**config.mk**
```make
export PLATFORM = ihp-sg13g2
export DESIGN_NAME = counter_updown_n
export DESIGN_NICKNAME = d
export VERILOG_FILES = /design/src/rtl/counter_pkg.sv /design/src/rtl/counter_next.sv /design/src/rtl/counter_updown_n.sv
export SDC_FILE = /design/constraint.sdc
export NUM_CORES = 1
export LEC_CHECK = 0
export ABC_AREA = 1
export BUFFER_PORTS_ARGS = -buffer_cell sg13g2_buf_2
export CAP_MARGIN = 20
export CORE_AREA = 18 18 81 84
export CTS_CLUSTER_DIAMETER = 80
export DETAILED_ROUTE_END_ITERATION = 8
export DIE_AREA = 0 0 99 102
export GPL_ROUTABILITY_DRIVEN = 0
export PLACE_DENSITY = 0.44
export SLEW_MARGIN = 20
export SYNTH_ARGS = -nofsm -noshare
export SYNTH_HDL_FRONTEND = slang
export SYNTH_HIERARCHICAL = 1
export SYNTH_SLANG_ARGS = --single-unit
```
**constraint.sdc**
```tcl
create_clock -name clk -period 1 [get_ports clk]
set_clock_uncertainty 0.05 [all_clocks]
set_input_delay 0.05 -clock clk [delete_from_list [all_inputs] [get_ports clk]]
set_output_delay 0.05 -clock clk [all_outputs]
set_load 0.02 [all_outputs]
```
**src/rtl/counter_pkg.sv**
```systemverilog
// Shared types for the up/down counter slice: direction and terminal-value behaviour.
package counter_pkg;

    typedef enum logic {
        DIR_DOWN = 1'b0,
        DIR_UP   = 1'b1
    } dir_t;

    typedef enum logic {
        MODE_WRAP = 1'b0,
        MODE_SAT  = 1'b1
    } mode_t;

    localparam int N_MIN = 2;
    localparam int N_MAX = 32;

endpackage

```
**src/rtl/counter_next.sv**
```systemverilog
// Combinational next-count logic: step in the requested direction, flagging
// wrap or saturation events at the 0 / MAX boundaries.
module counter_next
    import counter_pkg::*;
#(
    parameter int              N        = 4,
    parameter longint unsigned MAX      = (64'd1 << N) - 64'd1,
    parameter int              SATURATE = 0
) (
    input  logic [N-1:0] count,
    input  logic         up,
    output logic [N-1:0] nxt,
    output logic         at_term,
    output logic         wrap_ev,
    output logic         sat_ev
);

    localparam logic [N-1:0] MAXV = N'(MAX);
    localparam mode_t        MODE = (SATURATE != 0) ? MODE_SAT : MODE_WRAP;

    dir_t dir;
    logic at_max, at_zero;

    assign dir     = dir_t'(up);
    assign at_max  = (count == MAXV);
    assign at_zero = (count == '0);
    assign at_term = (dir == DIR_UP) ? at_max : at_zero;

    always_comb begin
        nxt     = count;
        wrap_ev = 1'b0;
        sat_ev  = 1'b0;
        if (at_term) begin
            // Boundary: either roll to the opposite end or stick in place
            if (MODE == MODE_SAT) begin
                sat_ev = 1'b1;
            end else begin
                wrap_ev = 1'b1;
                nxt     = (dir == DIR_UP) ? '0 : MAXV;
            end
        end else if (dir == DIR_UP) begin
            nxt = count + N'(1);
        end else begin
            nxt = count - N'(1);
        end
    end

endmodule

```
**src/rtl/counter_updown_n.sv**
```systemverilog
// Modulo-(MAX+1) up/down counter with load, clear, wrap pulse and sticky
// saturation flag. Priority per edge: reset > clear > load > en.
module counter_updown_n
    import counter_pkg::*;
#(
    parameter int              N        = 4,
    parameter longint unsigned MAX      = (64'd1 << N) - 64'd1,
    parameter int              SATURATE = 0
) (
    input  logic         clk,
    input  logic         reset,
    input  logic         clear,
    input  logic         load,
    input  logic [N-1:0] load_val,
    input  logic         en,
    input  logic         up,
    output logic [N-1:0] count,
    output logic         tc,
    output logic         wrapped,
    output logic         sat
);

    localparam logic [N-1:0] MAXV = N'(MAX);

    if (N < N_MIN || N > N_MAX) begin : g_bad_n
        $error("counter_updown_n: N=%0d out of range 2..32", N);
    end
    if (MAX < 1 || MAX > ((64'd1 << N) - 64'd1)) begin : g_bad_max
        $error("counter_updown_n: MAX=%0d out of range 1..2**N-1", MAX);
    end

    logic [N-1:0] nxt;
    logic         at_term, wrap_ev, sat_ev;

    counter_next #(
        .N        (N),
        .MAX      (MAX),
        .SATURATE (SATURATE)
    ) u_next (
        .count   (count),
        .up      (up),
        .nxt     (nxt),
        .at_term (at_term),
        .wrap_ev (wrap_ev),
        .sat_ev  (sat_ev)
    );

    assign tc = en & ~load & ~clear & ~reset & at_term;

    always_ff @(posedge clk) begin
        if (reset || clear) begin
            count   <= '0;
            wrapped <= 1'b0;
            sat     <= 1'b0;
        end else if (load) begin
            // Out-of-range loads clamp so count never exceeds MAX
            count   <= (load_val > MAXV) ? MAXV : load_val;
            wrapped <= 1'b0;
        end else if (en) begin
            count   <= nxt;
            wrapped <= wrap_ev;
            if (sat_ev) sat <= 1'b1;
        end else begin
            wrapped <= 1'b0;
        end
    end

endmodule

```
==> results_dict.tcl, run 1 <==
set metrics [dict create \
    status "finished, final reports clean" \
    irDropWorstVdd_v 0.00434 \
    core_area_mm2 0.00401 \
    relSlewSlack_pct 93.7 \
    io_pins 17 \
    grtUsageTotal_pct 2.47 \
    vias 453 \
    viasPerCell 4.77 \
    routedWlPerCell_um 17.7 \
    cp_common_cell "nand2_2" \
    synth-seq-area-share_pct 34.8 \
    first_global_vias 473 \
    regToRegStartpoint "count[1]$_SDFFE_PP0P_" \
    pre_cts_ws_ps 57.7 \
    hp-class "input pin to flop" \
    critPathCaptureType "flop" \
    rr_endpoint "count[3]$_SDFFE_PP0P_" \
    grt_setup_unrepaired "yes" \
    cts_max_path_buffers 2 \
    cp-endpoint "count[3]$_SDFFE_PP0P_" \
    ys.warnings.count 4 \
    die_x_um 99 \
    syn2layout_area_growth_pct 27.1 \
    worstPathArrival_ps 910 \
    cts_buffers 3 \
    fin_crit_ps 931 \
    regToRegSetupSlack_ps 70 \
    wirelength_mm 1.68 \
    synthTopCellsByArea "dfrbpq_1 (35%), nand2_1 (15%), nor2b_1 (11%)" \
    syn_area_um2 844 \
    fillers 305 \
    cts.sinks 6 \
    worst-setup-path-type "flop to flop" \
    cp_slowest_stage_delay_ps 210 \
    fmax_ghz 1.07 \
    root_buffer "buf_2" \
    yosysTopAreaCellShare_pct 34.8 \
    setup_viol_count_final 0 \
    antenna_found_initial 0 \
    tap_cells 0 \
    slew_viol_final 0 \
    wl_metal2_um 903 \
    grt_start_max_net_pins 8 \
    nNetsFinal 107 \
    clk_latency_ps 150 \
    drive_above_1_share_pct 40.0 \
    maxCapViolations 0 \
    syn_inst 70 \
    synth_seq_cells 6 \
    dpl.hpwl_mm 1.41 \
    power_leakage_uw 0.183 \
    worst-path-max-fanout 4 \
    routed-wl-metal3_um 765 \
    cts_tree "built" \
    finalCritPeriodShare_pct 93.1 \
    final_antenna_net_count 0 \
    die_h_um 102 \
    cp-startpoint "count[1]$_SDFFE_PP0P_" \
    crit_path_start_kind "flop" \
    wl_metal4_um 14 \
    setup_slack_ps 69.4 \
    cpMaxStageDelayCell "dfrbpq_2" \
    numPortBuffers 16 \
    placementRows 17 \
    dr.pass1.iters 4 \
    path_cells "inv_4 > nand2_2 > a21oi_2 > nand2_2 > nand2_2 > nand2_2 > nand2_2 > nand3_1 > nand2_1 > nor2b_1 > nor2_1" \
    tightest_slew_ps 159 \
    grt_pass1_wl_mm 2.65 \
    grt_overflow 0 \
    powerDensity_mw_per_mm2 520 \
    synth.avg_cell_area_um2 12.1 \
    cp.required_ps 980 \
    yosysTopAreaCell "dfrbpq_1" \
    drc_errors 0 \
    clk_pin_slew_ps 50 \
    synth_cell_types 19 \
    start_util_pct 21.0 \
    rr_worst_depth 11 \
    drtIter0Drc 13 \
    hold_ws_ps 70.9 \
    die-area_mm2 0.0101 \
    drv_fanout 0 \
    hold_viol 0 \
    n_antenna_cell 0 \
    htreeDepth 1 \
]
power by group:
group | total, uW | switching [uW] | internal (uW)
logic | 95.4 | 51.7 | 43.7
registers | 342 | 5.61 | 336
clock network | 121 | 61.3 | 59.1
total | 558 | 119 | 439
state kept, by name, summed over array words and instances (netlist names):
name and cells:
count 4, sat 1, wrapped 1
cell usage after synthesis:
cell	count
inv_1	5
a21oi_2	1
nor2b_1	10
nor2_2	3
nand3_1	4
tielo	1
nand2_2	6
o21ai_1	1
buf_1	2
dfrbpq_1	6
a21oi_1	1
nor2_1	6
nand4_1	1
inv_2	1
xor2_1	1
xnor2_1	1
inv_4	2
nand2_1	17
tiehi	1
placed cells by master (no fill, tap or decap):
master and count:
inv_2 2, nor2b_1 10, xnor2_1 1, a21oi_1 1, inv_1 4, dfrbpq_2 4, nor2_1 5, nor2_2 4
xor2_1 1, tiehi 6, inv_4 2, buf_2 19, tielo 1, a21oi_2 1, o21ai_1 1, nand3_1 4
dfrbpq_1 2, buf_1 3, nand4_1 1, nand2_2 6, nand2_1 17
routing by layer:
layer | up-vias | part of all wire, % | GRT usage [%]
Metal5 | - | 0 | 0
Metal3 | 2 | 45 | 4.20
Metal4 | 0 | 0.83 | 0
Metal2 | 193 | 54 | 5.83
Metal1 | 258 | - | -
metrics by stage:
| step | power, uW | instances | utilization, % | area [um^2] | TNS, ps |
|---|---|---|---|---|---|
| floorplan | 404 | 75 | - | 880 | 0 |
| global placement | 437 | 90 | 25.4 | 1020 | 0 |
| detailed placement | 437 | 90 | 25.4 | 1020 | 0 |
| CTS | 556 | 92 | 25.9 | 1040 | 0 |
| global route | 586 | 95 | 26.7 | 1070 | -21.3 |
| finish | 558 | 95 | 26.7 | 1070 | 0 |
area by class of cell:
class	instances	area, um^2	share of cell area, %
multi-input combinational	52	468	43.7
sequential	6	301	28.1
timing repair buffer	19	167	15.6
inverter	8	58.1	5.41
tie	7	50.8	4.74
clock buffer	3	27.2	2.54
cells by family after synthesis:
group,Yosys count,share of synthesized area (%)
AO/OA/AOI/OAI,3,3.87
XOR/XNOR,2,3.44
buffers and inverters,10,8.39
flip-flops,6,34.8
other,2,1.72
AND/OR/NAND/NOR,47,47.7
worst max-delay path, delay by kind of cell, from the launching register on:
kind | cells | cell delay, ps
DFF | 1 | 210
buffers and inverters | 1 | 40
AOI/OAI and AO/OA | 1 | 90
and+or+nand+nor | 9 | 420
worst min path at each step:
stage               cells after the start               endpoint        startpoint  slack [ps]
floorplan                               3     wrapped$_SDFF_PP0_              load         130
global placement                        2       sat$_SDFFE_PP0P_  sat$_SDFFE_PP0P_         230
detailed placement                      2       sat$_SDFFE_PP0P_  sat$_SDFFE_PP0P_         230
CTS                                     3  count[2]$_SDFFE_PP0P_             reset          80
global route                            3  count[2]$_SDFFE_PP0P_             reset          80
finish                                  3  count[2]$_SDFFE_PP0P_             reset          70
what timing repair did:
| action | in CTS | in global routing |
|---|---|---|
| pin swaps | 1 | 4 |
| hold buffers | 0 | 0 |
| setup buffers | 0 | 3 |
| endpoints found under the setup margin | 1 | 3 |
| resized for setup | 1 | 5 |
(Power assumes the default switching activity.)
==> inputs of run 2 (changes only) <==
==> constraint.sdc (replaced) <==
create_clock -name clk -period 1.01 [get_ports clk]
set_clock_uncertainty 0.05 [all_clocks]
set_input_delay 0.0505 -clock clk [delete_from_list [all_inputs] [get_ports clk]]
set_output_delay 0.0505 -clock clk [all_outputs]
set_load 0.02 [all_outputs]
==> results_dict.tcl, run 2 (synthesis gave the netlist of run 1 again) <==
set metrics [dict create \
    status "finished, final reports clean" \
    regToRegSetupSlack_ps 40 \
    final_common_cell "buf_2" \
    dr.pass1.iters 4 \
    drive_above_1_share_pct 37.2 \
    hp-class "input pin to flop" \
    rr_endpoint "count[3]$_SDFFE_PP0P_" \
    finalPower_uw 548 \
    hold_buffers 0 \
    pwr-share-clk_pct 21.6 \
    vias 458 \
    start_util_pct 21.0 \
    regToRegStartpoint "count[1]$_SDFFE_PP0P_" \
    wirelength_mm 1.67 \
    cts_buffers 3 \
    slew_viol_final 0 \
    hold_viol 0 \
    die-area_mm2 0.0101 \
    fin_crit_ps 996 \
    seqPwrFrac_pct 61.3 \
    fmax_ghz 1.00 \
    wl_metal4_um 56 \
    min_from "reset" \
    clk_latency_ps 150 \
    power_leakage_uw 0.184 \
    root_buffer "buf_2" \
    p_sw_uw 117 \
    final_antenna_net_count 0 \
    finalCritPeriodShare_pct 98.6 \
    min_path_cells 3 \
    irDropWorstVdd_v 0.0105 \
    antenna_found_initial 0 \
    powerDensity_mw_per_mm2 517 \
    drv_fanout 0 \
    grt_start_max_net_pins 8 \
    viasPerCell 4.87 \
    n_antenna_cell 0 \
    relSlewSlack_pct 93.7 \
    reg.largest.list "count (4), sat (1), wrapped (1)" \
    dpl.hpwl_mm 1.41 \
    maxCapViolations 0 \
    grt_setup_unrepaired "yes" \
    worst-path-max-fanout 3 \
    nNetsFinal 106 \
    setup_viol_count_final 0 \
    fillers 301 \
    layout_common_cells "buf_2 (20), nand2_1 (17), nor2b_1 (10)" \
    worstPathArrival_ps 900 \
    combPwrFrac_pct 17.1 \
    crit_path_start_kind "flop" \
    die_x_um 99 \
    cellInternalPower_uw 432 \
    tns_ps 0 \
    critPathCaptureType "output pin" \
    drtIter0Drc 37 \
    wl_metal2_um 860 \
    grt_pass1_wl_mm 2.65 \
    rr_worst_depth 11 \
    worst-setup-path-type "flop to output pin" \
    io_pins 17 \
    tap_cells 0 \
    regMostFlops "count" \
    drc_errors 0 \
    swShare_pct 21.3 \
    numPortBuffers 16 \
    cts_tree "built" \
    routedWlPerCell_um 17.7 \
    syn2layout_area_growth_pct 25.6 \
    largest_reg_flops 4 \
    die_h_um 102 \
    core_area_mm2 0.00401 \
    cts.sinks 6 \
    cts_max_path_buffers 2 \
    clk_pin_slew_ps 40 \
    htreeDepth 1 \
    first_global_vias 474 \
    grtUsageTotal_pct 2.47 \
    tightest_slew_ps 158 \
    hold_path_end "count[2]$_SDFFE_PP0P_" \
    cp.required_ps 910 \
    routed-wl-metal3_um 750 \
    dr.max_layer_used "Metal4" \
    placementRows 17 \
    grt_overflow 0 \
]
==> run 2: timing repair <==
action,4_1_cts,5_1_grt
setup buffers,0,1
pin swaps,0,1
endpoints found under the setup margin,1,3
gates resized for setup,1,2
==> run 2: worst max path at each step <==
stage / start / endpoint / slack, ps / cells after the start
after global placement: count[1]$_SDFFE_PP0P_ / count[3]$_SDFFE_PP0P_ / 90 / 11
after detailed placement: count[1]$_SDFFE_PP0P_ / count[3]$_SDFFE_PP0P_ / 70 / 11
after CTS: count[2]$_SDFFE_PP0P_ / tc / 5 / 5
after floorplan: count[1]$_SDFFE_PP0P_ / count[3]$_SDFFE_PP0P_ / 80 / 10
after global routing: count[2]$_SDFFE_PP0P_ / tc / -100 / 5
final: count[2]$_SDFFE_PP0P_ / tc / 10 / 5
==> run 2: metrics by stage <==
stage	cells	util, %	cell area [um^2]	setup WS (ps)	hold slack [ps]
after floorplan	75	-	880	83.7	132
after global placement	90	25.4	1020	89.4	225
after detailed placement	90	25.4	1020	67.7	230
after CTS	93	26.1	1050	5.02	76.8
after global routing	94	26.4	1060	-98.8	82.5
final	94	26.4	1060	14.1	71.7
==> run 2: worst max-delay path, cell delays in order (launching register included) <==
cell      delay (ps)
dfrbpq_1         190
buf_2             90
nand3_1           90
o21ai_1          150
nor2b_1          130
buf_2            110
==> run 2: layout make-up <==
type / instances / area (um^2) / area share (%)
clock buffers: 3 / 27.2 / 2.57
inverters: 8 / 58.1 / 5.48
multi-input cells: 52 / 468 / 44.2
flip-flops and latches: 6 / 294 / 27.7
tie cells: 7 / 50.8 / 4.79
repair buffers: 18 / 161 / 15.2
==> run 2: routing by layer <==
layer / vias to the layer above / global-route usage (%)
Metal5: - / 0
Metal4: 0 / 0
Metal3: 14 / 4.20
Metal2: 187 / 5.83
Metal1: 257 / -
==> run 2: power by group through the flow <==
stage               combinational (uW)  clock, uW  sequential [uW]
finish                            93.8        119              336
global route                       106        134              336
CTS                               93.8        122              336
detailed placement                93.2          0              340
global placement                  92.6          0              340
floorplan                         56.2          0              344
==> inputs of run 3 (changes only) <==
--- a/config.mk
+++ b/config.mk
@@ -13,6 +13,7 @@
 export DETAILED_ROUTE_END_ITERATION = 8
 export DIE_AREA = 0 0 99 102
 export GPL_ROUTABILITY_DRIVEN = 0
+export MAX_ROUTING_LAYER = Metal4
 export PLACE_DENSITY = 0.44
 export SLEW_MARGIN = 20
 export SYNTH_ARGS = -nofsm -noshare
==> constraint.sdc (replaced) <==
create_clock -name clk -period 0.98 [get_ports clk]
set_clock_uncertainty 0.05 [all_clocks]
set_input_delay 0.049 -clock clk [delete_from_list [all_inputs] [get_ports clk]]
set_output_delay 0.049 -clock clk [all_outputs]
set_load 0.02 [all_outputs]
==> results_dict.tcl, run 3 (synthesis gave the netlist of run 1 again) <==
set metrics [dict create \
    die_h_um 102 \
    largest_reg_flops 4 \
    hold_ws_ps 74.1 \
    regToRegSetupSlack_ps 60 \
    grtUsageTotal_pct 3.43 \
    placementRows 17 \
    fin_crit_ps 928 \
    start_util_pct 21.0 \
    core_area_mm2 0.00401 \
    critPathCaptureType "output pin" \
    fin_area_mm2 0.00107 \
    wirelength_mm 1.66 \
    grt_overflow 0 \
    dr.pass1.iters 4 \
    reg.largest.list "count (4), sat (1), wrapped (1)" \
    clk_pin_slew_ps 40 \
    power_leakage_uw 0.182 \
    first_global_vias 465 \
    fillers 311 \
    slew_viol_final 0 \
    dp_cells 91 \
    grt_busiest_layer "Metal2" \
    postPlaceCellArea_mm2 0.00103 \
    crit_path_start_kind "flop" \
    powerDensity_mw_per_mm2 528 \
    fmax_ghz 1.08 \
    min_path_cells 3 \
    cts_buffers 3 \
    worst-path-max-fanout 3 \
    htreeDepth 1 \
    rr_endpoint "count[3]$_SDFFE_PP0P_" \
    setup_viol_count_final 0 \
    min_from "reset" \
    rr_worst_depth 11 \
    routedWlPerCell_um 17.6 \
    drv_fanout 0 \
    tap_cells 0 \
    stdcell_count 94 \
    grt.metal2_usage_pct 5.92 \
    io_pins 17 \
    cts_max_path_buffers 2 \
    finalCritPeriodShare_pct 94.7 \
    cts.sinks 6 \
    grt_setup_unrepaired "yes" \
    worst-setup-path-type "flop to output pin" \
    status "finished, final reports clean" \
    cts_tree "built" \
    grt_start_max_net_pins 8 \
    drc_errors 0 \
    maxCapViolations 0 \
    worstPathArrival_ps 830 \
    viasPerCell 4.51 \
    use_metal4_pct 0 \
    hold_path_end "count[2]$_SDFFE_PP0P_" \
    clk_latency_ps 140 \
    relSlewSlack_pct 93.8 \
    nNetsFinal 106 \
    vias 424 \
    irDropWorstVdd_v 0.00149 \
    grt_util_metal3_pct 4.16 \
    drtIter0Drc 25 \
    grt_pass1_wl_mm 2.58 \
    die_x_um 99 \
    final_antenna_net_count 0 \
    hold_viol 0 \
    n_antenna_cell 0 \
    cp.required_ps 880 \
    die-area_mm2 0.0101 \
    dpl.hpwl_mm 1.43 \
    final_common_cell "buf_2" \
    syn2layout_area_growth_pct 26.2 \
    hp-class "input pin to flop" \
    antenna_found_initial 0 \
    root_buffer "buf_2" \
    regMostFlops "count" \
    layout_common_cells "buf_2 (19), nand2_1 (17), nor2b_1 (10), tiehi (6), nand2_2 (6)" \
    tightest_slew_ps 156 \
    regToRegStartpoint "count[1]$_SDFFE_PP0P_" \
    drive_above_1_share_pct 40.4 \
    numPortBuffers 16 \
]
run 3: cell count changes in the layout (fill, tap and decap cells not counted):
cell      change
buf_2         -1
dfrbpq_2      +4
dfrbpq_1      -4
buf_1         +1
run 3: worst max path at each step:
stage | startpoint | end | cells past startpoint
3_3_place_gp | count[1]$_SDFFE_PP0P_ | count[3]$_SDFFE_PP0P_ | 11
6_report | count[3]$_SDFFE_PP0P_ | tc | 5
3_5_place_dp | count[1]$_SDFFE_PP0P_ | count[3]$_SDFFE_PP0P_ | 11
2_1_floorplan | count[1]$_SDFFE_PP0P_ | count[3]$_SDFFE_PP0P_ | 10
4_1_cts | count[3]$_SDFFE_PP0P_ | tc | 5
5_1_grt | count[3]$_SDFFE_PP0P_ | tc | 5
run 3: repair_timing:
item | CTS | global route
gates resized for setup | 4 | 2
setup endpoints to repair | 1 | 3
pin swaps | 1 | 6
hold buffers | 0 | 0
gates cloned | 0 | 0
setup buffers | 0 | 2
run 3: layout make-up:
type	count	area, um^2	share of cell area, %
Tie cell	7	50.8	4.77
Multi-Input combinational cell	52	468	44.0
Timing Repair Buffer	18	160	15.0
Sequential cell	6	301	28.3
Inverter	8	58.1	5.45
Clock buffer	3	27.2	2.56
run 3: power by group:
part	switching (uW)	internal, uW
combinational	53.0	43.7
sequential	5.36	343
clock	56.8	60.1
total	115	447
run 3: stage by stage:
stage          setup TNS, ps  total power, uW  worst slack (ps)  utilization (%)
2_1_floorplan              0              412              53.7                -
3_3_place_gp               0              446              81.5             25.6
3_5_place_dp               0              447              70.3             25.6
4_1_cts                    0              569              17.1             26.1
5_1_grt                -97.3              597             -56.9             26.6
6_report                   0              563              52.0             26.6
run 3: worst max-delay path, stage by stage (launching register included):
cell and delay, ps:
dfrbpq_2 200, nor2_2 60, nand4_1 110, o21ai_1 80, nor2b_1 130, buf_2 110
run 3: per-layer routing:
layer	share of wire, %	wire [um]	vias up
Metal1	-	-	255
Metal2	56	923	167
Metal3	44	730	2
Metal4	0.24	4	0
Metal5	0	0	-
